## config.mk

```make
export PLATFORM = ihp-sg13g2
export DESIGN_NAME = spi_master
export DESIGN_NICKNAME = d
export VERILOG_FILES = /design/src/rtl/spi_master.sv
export SDC_FILE = /design/constraint.sdc
export NUM_CORES = 1
export LEC_CHECK = 0
export ABC_AREA = 1
export BUFFER_PORTS_ARGS = -buffer_cell sg13g2_buf_1
export CAP_MARGIN = 30
export CORE_ASPECT_RATIO = 0.7
export CORE_MARGIN = 22
export CORE_UTILIZATION = 56
export CTS_CLUSTER_SIZE = 8
export DETAILED_ROUTE_END_ITERATION = 16
export GPL_TIMING_DRIVEN = 0
export PLACE_DENSITY_LB_ADDON = 0.05
export SLEW_MARGIN = 0
export SYNTH_ARGS = -nofsm -noshare
export SYNTH_HDL_FRONTEND = slang
export SYNTH_SLANG_ARGS = --single-unit
export TNS_END_PERCENT = 20
```

## constraint.sdc

```tcl
create_clock -name clk -period 3.6 [get_ports clk]
set_input_delay 0.72 -clock clk [delete_from_list [all_inputs] [get_ports clk]]
set_output_delay 0.72 -clock clk [all_outputs]
set_load 0.02 [all_outputs]
```

## src/rtl/spi_master.sv

```systemverilog
// Mode-0 SPI master: multi-byte transactions with start/busy/done, per-byte tx_load and rx_valid.
// Define SPI_MASTER_LSB_FIRST_EN for LSB-first shifting in both directions (default is MSB first).
module spi_master #(
    parameter int DIV    = 4,
    parameter int SS_GAP = 2
) (
    input  logic       clk,
    input  logic       rst,
    input  logic       start,
    input  logic [3:0] len,
    input  logic [7:0] tx_data,
    output logic       tx_load,
    output logic [7:0] rx_data,
    output logic       rx_valid,
    output logic       busy,
    output logic       done,
    output logic       sck,
    output logic       ss,
    output logic       mosi,
    input  logic       miso
);
    localparam int DW = (DIV > 1) ? $clog2(DIV) : 1;
    localparam int GW = $clog2(SS_GAP + 1);

    typedef enum logic [2:0] {IDLE, SETUP, XFER, HOLD, GAP} state_t;

    state_t        state, next_state;
    logic [DW-1:0] div_cnt;
    logic [GW-1:0] gap_cnt;
    logic [2:0]    bit_cnt;
    logic [3:0]    byte_cnt;
    logic [7:0]    tx_sh, rx_sh, rx_data_q;
    logic          rx_valid_q, tx_load_q, sck_q, fin;
    logic          div_end, gap_end, start_ok, active, tx_bit, next_tx_bit;

    assign div_end  = (div_cnt == DW'(DIV - 1));
    assign gap_end  = (gap_cnt == GW'(SS_GAP - 1));
    assign start_ok = (state == IDLE) && start;
    assign active   = (state == SETUP) || (state == XFER) || (state == HOLD);

`ifdef SPI_MASTER_LSB_FIRST_EN
    assign tx_bit      = tx_sh[0];
    assign next_tx_bit = tx_data[0];
`else
    assign tx_bit      = tx_sh[7];
    assign next_tx_bit = tx_data[7];
`endif

    always_ff @(posedge clk) begin
        if (rst) state <= IDLE;
        else     state <= next_state;
    end

    // fin marks that the final byte's 8th fall has happened; XFER then runs one more low half-period.
    always_comb begin
        next_state = state;
        case (state)
            IDLE:    if (start) next_state = SETUP;
            SETUP:   if (div_end) next_state = XFER;
            XFER:    if (div_end && !sck_q && fin) next_state = HOLD;
            HOLD:    if (div_end) next_state = GAP;
            GAP:     if (gap_end) next_state = IDLE;
            default: next_state = IDLE;
        endcase
    end

    always_comb begin
        ss       = !active;
        sck      = sck_q;
        busy     = (state != IDLE);
        done     = (state == GAP) && gap_end;
        tx_load  = (start_ok && !rst) || tx_load_q;
        mosi     = active ? (tx_load_q ? next_tx_bit : tx_bit) : 1'b0;
        rx_data  = rx_data_q;
        rx_valid = rx_valid_q;
    end

    always_ff @(posedge clk) begin
        if (rst) begin
            div_cnt    <= '0;
            gap_cnt    <= '0;
            bit_cnt    <= '0;
            byte_cnt   <= '0;
            tx_sh      <= '0;
            rx_sh      <= '0;
            rx_data_q  <= '0;
            rx_valid_q <= 1'b0;
            tx_load_q  <= 1'b0;
            sck_q      <= 1'b0;
            fin        <= 1'b0;
        end else begin
            rx_valid_q <= 1'b0;
            tx_load_q  <= 1'b0;
            div_cnt    <= (active && !div_end) ? div_cnt + 1'b1 : '0;
            gap_cnt    <= (state == GAP && !gap_end) ? gap_cnt + 1'b1 : '0;
            if (start_ok) begin
                tx_sh    <= tx_data;
                byte_cnt <= len;
                bit_cnt  <= '0;
                fin      <= 1'b0;
                sck_q    <= 1'b0;
            end
            if (tx_load_q) tx_sh <= tx_data;
            if ((state == SETUP || state == XFER) && div_end) begin
                if (!sck_q) begin
                    if (!(state == XFER && fin)) begin
                        sck_q <= 1'b1;
`ifdef SPI_MASTER_LSB_FIRST_EN
                        rx_sh <= {miso, rx_sh[7:1]};
`else
                        rx_sh <= {rx_sh[6:0], miso};
`endif
                    end
                end else begin
                    sck_q <= 1'b0;
                    if (bit_cnt == 3'd7) begin
                        // Keep tx_sh on the last fall so mosi holds bit 0/7 through HOLD.
                        rx_data_q  <= rx_sh;
                        rx_valid_q <= 1'b1;
                        bit_cnt    <= '0;
                        if (byte_cnt == 4'd0) begin
                            fin <= 1'b1;
                        end else begin
                            byte_cnt  <= byte_cnt - 1'b1;
                            tx_load_q <= 1'b1;
                        end
                    end else begin
                        bit_cnt <= bit_cnt + 1'b1;
`ifdef SPI_MASTER_LSB_FIRST_EN
                        tx_sh <= {1'b0, tx_sh[7:1]};
`else
                        tx_sh <= {tx_sh[6:0], 1'b0};
`endif
                    end
                end
            end
        end
    end
endmodule

```

==> results.cfg, run 1 <==
[synthesis]
syn_inst = 256
synth_largest_area_cell = dfrbpq_1
synth_cell_types = 25
yosysMostFrequentCell = nand2_1
ys.flop_type = dfrbpq_1
ys_warn_count = 1
ys_ff_latch = 42
synth_area_per_cell_sq_um = 14.9
synthTopCellsByArea = dfrbpq_1, nand2_1, a21oi_1
yosysSeqAreaShare_pct = 53.8
synth_common_cells = nand2_1, dfrbpq_1, inv_1
netlist_area_sq_um = 3820
synth_top_area_share_pct = 53.8

[detailed_routing]
wl_metal3_um = 3110
antenna_left = 0
avgRoutedWirePerCell_um = 18.8
metal2_length_um = 3350
viasPerCell = 5.08
route.detailed.drc = 0
wirelength_um = 6610
vias = 1789
drtIter0Drc = 65
wl_metal4_um = 147
first_pass_iters = 4

[status]
status = completed

[pwr]
power.density_nw_per_um2 = 235
vdd_drop_max_mv = 1.56
p_total_mw = 1.07
p_leak_nw = 147

[cells_and_area]
finish.utilization_pct = 68.3
area_growth_pct = 19.6
drive_gt1_share_pct = 6.82
antenna_cells = 0
fin_nets = 364

[critical_path]
crit_fanout = 5
critPathSlowestCell = nand3_1
worstSetupPathType = primary input to primary output
path_buf_inv = 2
start_kind = primary input
timing.critical_path.arrival_ns = 1.28
worstPathRequired_ns = 2.88
worstPathCellList = buf_1 -> nand3_1 -> o21ai_1 -> buf_1
max_stage_delay_ns = 0.21
crit_path_frequent_cell = buf_1
critPathCaptureType = primary output
critical-path-top-delay-family = buffers and inverters

[cts]
cts_resized = 0
cts_sinks = 42
htree_levels = 3
clk_pin_slew_ns = 0.04
cts_tree = built
cts_setup_buffers = 0
clk_path_buf_depth = 2
ctsHoldBuffers = 0
insertion_delay_ns = 0.23
cts_inserted_buffers = 9
clk_root_buffer_cell = buf_4

[floorplanning]
die_height_um = 113
fp.dieW_um = 143
row_count = 18
tapcell.inserted = 0
dieArea_sq_um = 16200
top_level_ports = 31
initial_utilization_pct = 57.1
core_sq_um = 6700

[sta]
slew-limit-headroom_pct = 85.6
tightest_slew_ns = 0.361
hold_viol_final = 0
maxSlewViolCount = 0
rsz0062_at_grt = no
setup_viol = 0
drv_fanout = 0
fin_crit_ns = 2.00
final.setup.tns_ns = 0
fmax_ghz = 0.501
skew_ns = 0.00900
timing.final.crit_share_pct = 55.4

[global_route]
grt_pass1_wl_um = 10600
grt_usage_pct = 6.03
grt_pass1_vias = 1830
grt_max_degree = 9
grt-ovfl-total = 0
antenna_found_initial = 0

[placed_design]
gp_congestion = 0.490
dp.final_hpwl_um = 5320
io_buffers = 29

[job]
cap_violations = 0

[min_path]
hp-class = flop to flop
worst reg2reg max path, stage delays in order, from the launching register on:
cell and delay [ns]:
dfrbpq_1 0.26, nor2_2 0.07, nor2b_2 0.08, nand3_1 0.22, nor3_2 0.15, buf_2 0.13, buf_1 0.20, buf_8 0.13
buf_1 0.17, o21ai_1 0.09, a21oi_1 0.08
power breakdown:
| group | internal [mW] | switching, mW |
|---|---|---|
| Combinational | 0.0576 | 0.111 |
| Clock | 0.0967 | 0.105 |
| Sequential | 0.684 | 0.0193 |
| Total | 0.839 | 0.236 |
path summary, 6_finish.rpt:
| kind | startpoint | to | slack, ns | depth (start not counted) |
|---|---|---|---|---|
| max | start | tx_load | 1.60 | 4 |
| min | gap_cnt[0] | gap_cnt[0] | 0.27 | 1 |
| max reg2reg | state[1] | rx_data[6] | 1.90 | 10 |
| min reg2reg | gap_cnt[0] | gap_cnt[0] | 0.27 | 1 |
placed cells by master, fill, tap and decap left out:
cell type	instances
a21oi_1	32
a21oi_2	1
a221oi_1	1
and2_1	1
buf_1	43
buf_2	3
buf_4	10
buf_8	2
dfrbpq_1	42
inv_1	41
inv_4	1
nand2_1	50
nand2_2	2
nand2b_1	1
nand3_1	22
nor2_1	16
nor2_2	1
nor2b_1	4
nor2b_2	2
nor3_1	4
nor3_2	2
o21ai_1	27
or2_1	1
tiehi	42
xor2_1	1
cell families (layout without fill, tap and decap cells):
logic type,after synthesis,count (layout),share of synthesized area (%)
xor+xnor,1,1,0.380
buf+inv,45,100,8.16
simple gates,106,106,22.7
other cells,1,42,0.190
flops,42,42,53.8
compound gates,61,61,14.8
flip-flops by register name, indices dropped and copies added (netlist names):
signal / cells
rx_data: 8
rx_sh: 8
tx_sh: 8
byte_cnt: 4
bit_cnt: 3
state: 3
div_cnt: 2
gap_cnt: 2
fin: 1
rx_valid: 1
sck: 1
tx_load_q: 1
through the flow:
| stage | hold WS [ns] | cells | setup slack [ns] | area (sq um) |
|---|---|---|---|---|
| 6_report | 0.271 | 352 | 1.60 | 4580 |
| 5_1_grt | 0.286 | 352 | 1.53 | 4580 |
| 4_1_cts | 0.276 | 352 | 1.58 | 4580 |
| 3_5_place_dp | 0.265 | 337 | 1.58 | 4410 |
| 3_3_place_gp | 0.259 | 326 | 1.61 | 4330 |
| 2_1_floorplan | 0.243 | 297 | 1.78 | 4120 |
layer usage:
layer | track usage (%) | vias to the layer above | part of all wire [%]
Metal3 | 10.4 | 31 | 47
Metal2 | 14.1 | 747 | 51
Metal1 | - | 1011 | -
Metal4 | 0.0895 | 0 | 2.2
Metal5 | 0 | - | 0
layout make-up:
| type | instances | area (sq um) |
|---|---|---|
| plain buffers | 9 | 111 |
| clock buffers | 9 | 131 |
| clock inverters | 6 | 32.7 |
| fillers | 353 | 2120 |
| inverters | 36 | 201 |
| multi-input cells | 168 | 1450 |
| flip-flops and latches | 42 | 2060 |
| tie cells | 42 | 305 |
| repair buffers | 40 | 290 |
Note: power is estimated with default switching activity, not from simulation.
==> run 2: changes to the inputs <==
- CORE_UTILIZATION: 56 -> 51
- clock period: 3.6 -> 1.73 ns (I/O delays scaled with it)
==> run 2 against run 1 <==
Net effect:
- non-clock buffer count increased by 1
- combinational power increased by 110%
- utilization decreased by 3.0 points
- clock skew decreased by 0.0052 ns
- sequential power increased by 110%
- critical path depth increased by 5
- register-to-register slack got worse by 1.7 ns
- via count increased by 0.95%
- highest routed layer unchanged
==> results.cfg, run 2 (synthesized netlist as in run 1, its figures left out) <==
[status]
status = completed

[floorplanning]
core_sq_um = 7020
tapcell.inserted = 0
fp.dieW_um = 148
initial_utilization_pct = 54.5
die_height_um = 116
row_count = 18
top_level_ports = 31
dieArea_sq_um = 17200

[cells_and_area]
seq_area_sq_um = 2060
layout_common_cells = nand2_1, buf_1, dfrbpq_1, tiehi, inv_1
fin_nets = 365
fillerInstances = 374
antenna_cells = 0
area_growth_pct = 19.9
multi_input_area_sq_um = 1450
drive_gt1_share_pct = 7.08
layout_commonest_cell = nand2_1
finish.utilization_pct = 65.3

[sta]
skew_ns = 0.00383
tightest_slew_ns = 0.329
fmax_ghz = 0.634
hold_viol_final = 0
timing.final.crit_share_pct = 91.2
worst_slack_ns = 0.152
maxSlewViolCount = 0
setup_viol = 0
slew-limit-headroom_pct = 86.9
drv_fanout = 0
fin_crit_ns = 1.58
rsz0062_at_grt = no
final.setup.tns_ns = 0

[critical_path]
crit_fanout = 8
rr_worst_depth = 9
worstPathRequired_ns = 1.84
r2r_end = rx_sh[6]
start_kind = flop
critPathCaptureType = flop
timing.critical_path.arrival_ns = 1.69
r2r_slack_ns = 0.15
r2r_start = state[1]
worstSetupPathType = flop to flop

[placed_design]
place_ws_ns = 0.0425
gp_congestion = 0.482
io_buffers = 29
dp.final_hpwl_um = 5610

[cts]
insertion_delay_ns = 0.23
cts_tree = built
cts_inserted_buffers = 9
clk_path_buf_depth = 2
cts_sinks = 42
htree_levels = 3
ctsHoldBuffers = 0
clk_root_buffer_cell = buf_4
clk_pin_slew_ns = 0.05

[detailed_routing]
viasPerCell = 5.12
antenna_left = 0
drtIter0Drc = 78
wirelength_um = 6890
avgRoutedWirePerCell_um = 19.5
vias = 1806
route.detailed.drc = 0
first_pass_iters = 4

[pwr]
p_leak_nw = 167
p_total_mw = 2.24
vdd_drop_max_mv = 5.29
power.density_nw_per_um2 = 489

[min_path]
holdPathStages = 1
hp-start = gap_cnt[0]
hold-path-endpoint = gap_cnt[0]
hp-class = flop to flop

[global_route]
grt_pass1_wl_um = 11300
grt_usage_pct = 5.86
grt-ovfl-total = 0
grt_max_degree = 9
grt_pass1_vias = 1887
antenna_found_initial = 0

[job]
cap_violations = 0
==> run 2: cell types whose count changed in the layout (fill, tap and decap cells not counted), sizes merged <==
cell	previous run	this run
buf	58	59
==> run 2: worst max-delay path by stage <==
stage / from / to / slack [ns] / cells after the start
finish: state[1] / rx_sh[6] / 0.15 / 9
global route: bit_cnt[0] / rx_data[6] / 0.03 / 11
CTS: state[1] / rx_data[7] / 0.03 / 10
detailed placement: state[1] / rx_data[7] / 0.04 / 10
global placement: state[1] / rx_sh[6] / 0.37 / 7
floorplan: state[1] / rx_sh[6] / 0.60 / 7
==> run 2: final cells by class <==
class | count | area share (%)
clock buffer | 9 | 2.85
buffer | 9 | 2.41
sequential | 42 | 44.9
tie | 42 | 6.65
multi-input combinational | 168 | 31.6
clock inverter | 6 | 0.712
inverter | 36 | 4.39
timing repair buffer | 41 | 6.53
==> run 2: worst max-delay path: stages (launching register included) <==
cell and delay [ns]:
dfrbpq_1 0.25, nor2_2 0.07, nor2b_2 0.08, nand3_1 0.17, buf_1 0.12, nor3_2 0.27, buf_8 0.16, buf_1 0.17
o21ai_1 0.10, a21oi_2 0.06
==> run 2: power by group <==
part           internal, mW  switching (mW)
combinational         0.120           0.232
sequential             1.42          0.0407
clock                 0.201           0.223
==> run 2: metal layers <==
layer / part of all wire (%) / vias to the layer above / wire length (um) / global-route usage (%)
Metal3: 47 / 28 / 3230 / 10.1
Metal2: 51 / 766 / 3490 / 13.6
Metal5: 0 / - / 0 / 0
Metal1: - / 1012 / - / -
Metal4: 2.5 / 0 / 171 / 0.132
==> run 2: what timing repair did <==
action                                  CTS  global route
endpoints found under the setup margin    0             6
gates resized for setup                   0             1
setup buffers                             0             1
==> run 2: per-stage QoR <==
stage	cells	instance area [sq um]	hold slack, ns
3_5_place_dp	337	4410	0.262
4_1_cts	352	4580	0.265
3_3_place_gp	326	4330	0.255
2_1_floorplan	297	4120	0.243
5_1_grt	353	4580	0.252
6_report	353	4580	0.277
==> run 3: changes to the inputs <==
- REMOVE_ABC_BUFFERS: unset -> 1
==> run 3 against run 2 <==
Net effect:
- via count decreased by 3.3%
- fmax is 2.8% higher
- final area down 1.2%
- cell count fell by 0.28%
- power is 0.66% lower
- hold slack worse by 0.032 ns
- global-route usage fell by 0.51 points
- sequential share of layout area up 0.54 points
- utilization decreased by 0.78 points
- sequential cell count did not move
- first-iteration DRC count increased by 12%
- largest power group unchanged
- highest routed layer unchanged
==> results.cfg, run 3 (synthesized netlist as in run 1, its figures left out) <==
[global_route]
grt-ovfl-total = 0
grt_pass1_vias = 1834
grt_usage_pct = 5.36
grt_max_degree = 9
grt_pass1_wl_um = 10400
antenna_found_initial = 0

[floorplanning]
top_level_ports = 31
fp.dieW_um = 148
tapcell.inserted = 0
die_height_um = 116
core_sq_um = 7020
dieArea_sq_um = 17200
initial_utilization_pct = 54.5
row_count = 18

[status]
status = completed

[placed_design]
dp.cells = 337
io_buffers = 30
gp_congestion = 0.481
dp.final_hpwl_um = 5000

[detailed_routing]
wirelength_um = 6270
route.detailed.drc = 0
antenna_left = 0
avgRoutedWirePerCell_um = 17.8
vias = 1747
drtIter0Drc = 87
first_pass_iters = 4
viasPerCell = 4.96

[critical_path]
worstSetupPathType = flop to flop
critPathCaptureType = flop
r2r_start = bit_cnt[0]
r2r_end = byte_cnt[0]
crit_fanout = 8
r2r_slack_ns = 0.20
timing.critical_path.arrival_ns = 1.65
start_kind = flop
worstPathRequired_ns = 1.85
rr_worst_depth = 11

[sta]
slew-limit-headroom_pct = 90.6
timing.final.crit_share_pct = 88.7
setup_viol = 0
fmax_ghz = 0.652
maxSlewViolCount = 0
final.setup.tns_ns = 0
skew_ns = 0.00483
fin_crit_ns = 1.53
hold_viol_final = 0
tightest_slew_ns = 0.236
rsz0062_at_grt = no
drv_fanout = 0

[cts]
cts_sinks = 42
cts_tree = built
cts_inserted_buffers = 9
cts_setup_buffers = 0
insertion_delay_ns = 0.23
cts_resized = 0
clk_pin_slew_ns = 0.04
ctsHoldBuffers = 0
htree_levels = 3
clk_root_buffer_cell = buf_4
clk_path_buf_depth = 2

[cells_and_area]
fin_nets = 364
fillerInstances = 379
layout_common_cells = nand2_1, buf_1, dfrbpq_1, tiehi, inv_1
multi_input_area_sq_um = 1450
seq_area_sq_um = 2060
antenna_cells = 0
finalNonFillerCells = 352
layout_commonest_cell = nand2_1
drive_gt1_share_pct = 5.11
area_growth_pct = 18.5

[pwr]
power.density_nw_per_um2 = 491
vdd_drop_max_mv = 7.42
p_total_mw = 2.23
p_leak_nw = 169

[min_path]
hp-class = primary input to flop
hold-path-endpoint = tx_sh[5]
hp-start = rst
holdPathStages = 2

[job]
cap_violations = 0
-- run 3: per-stage QoR --
step                area (sq um)  setup WS (ns)  hold slack (ns)  util, %
finish                      4530          0.196            0.245     64.5
global route                4530         0.0472            0.224     64.5
detailed placement          4370          0.241            0.263     62.2
global placement            4230        -0.0465            0.255     60.2
CTS                         4530          0.208            0.238     64.5
floorplan                   4010          0.336            0.242        -
-- run 3: worst max-delay path by stage --
stage	slack (ns)	depth (start not counted)	from	end
finish	0.20	11	bit_cnt[0]	byte_cnt[0]
global route	0.05	11	bit_cnt[0]	byte_cnt[0]
CTS	0.21	4	state[0]	tx_load
detailed placement	0.24	11	bit_cnt[0]	byte_cnt[0]
global placement	-0.05	8	state[1]	byte_cnt[0]
floorplan	0.34	8	state[1]	byte_cnt[0]
-- run 3: area by class of cell --
class | count | share of cell area (%)
inverters | 36 | 4.45
flip-flops and latches | 42 | 45.4
tie cells | 42 | 6.73
clock inverters | 6 | 0.721
clock buffers | 9 | 2.88
repair buffers | 49 | 7.85
multi-input cells | 168 | 32.0
-- run 3: power by group --
group | internal [mW] | switching (mW)
clock | 0.201 | 0.221
sequential | 1.42 | 0.0388
combinational | 0.118 | 0.222
-- run 3: worst max-delay path, stage by stage, from the launching register on --
cell and delay [ns]:
dfrbpq_1 0.22, nand2_1 0.09, inv_1 0.06, nand2_2 0.07
buf_1 0.17, nor3_2 0.11, buf_1 0.14, buf_1 0.19
nand2_1 0.19, nand2_1 0.06, nand2_1 0.05, nor2_1 0.05
-- run 3: layer usage --
| metal | wire, um | vias to the layer above | global-route usage (%) |
|---|---|---|---|
| Metal4 | 21 | 0 | 0 |
| Metal5 | 0 | - | 0 |
| Metal2 | 3250 | 732 | 12.5 |
| Metal1 | - | 1005 | - |
| Metal3 | 3000 | 10 | 9.28 |
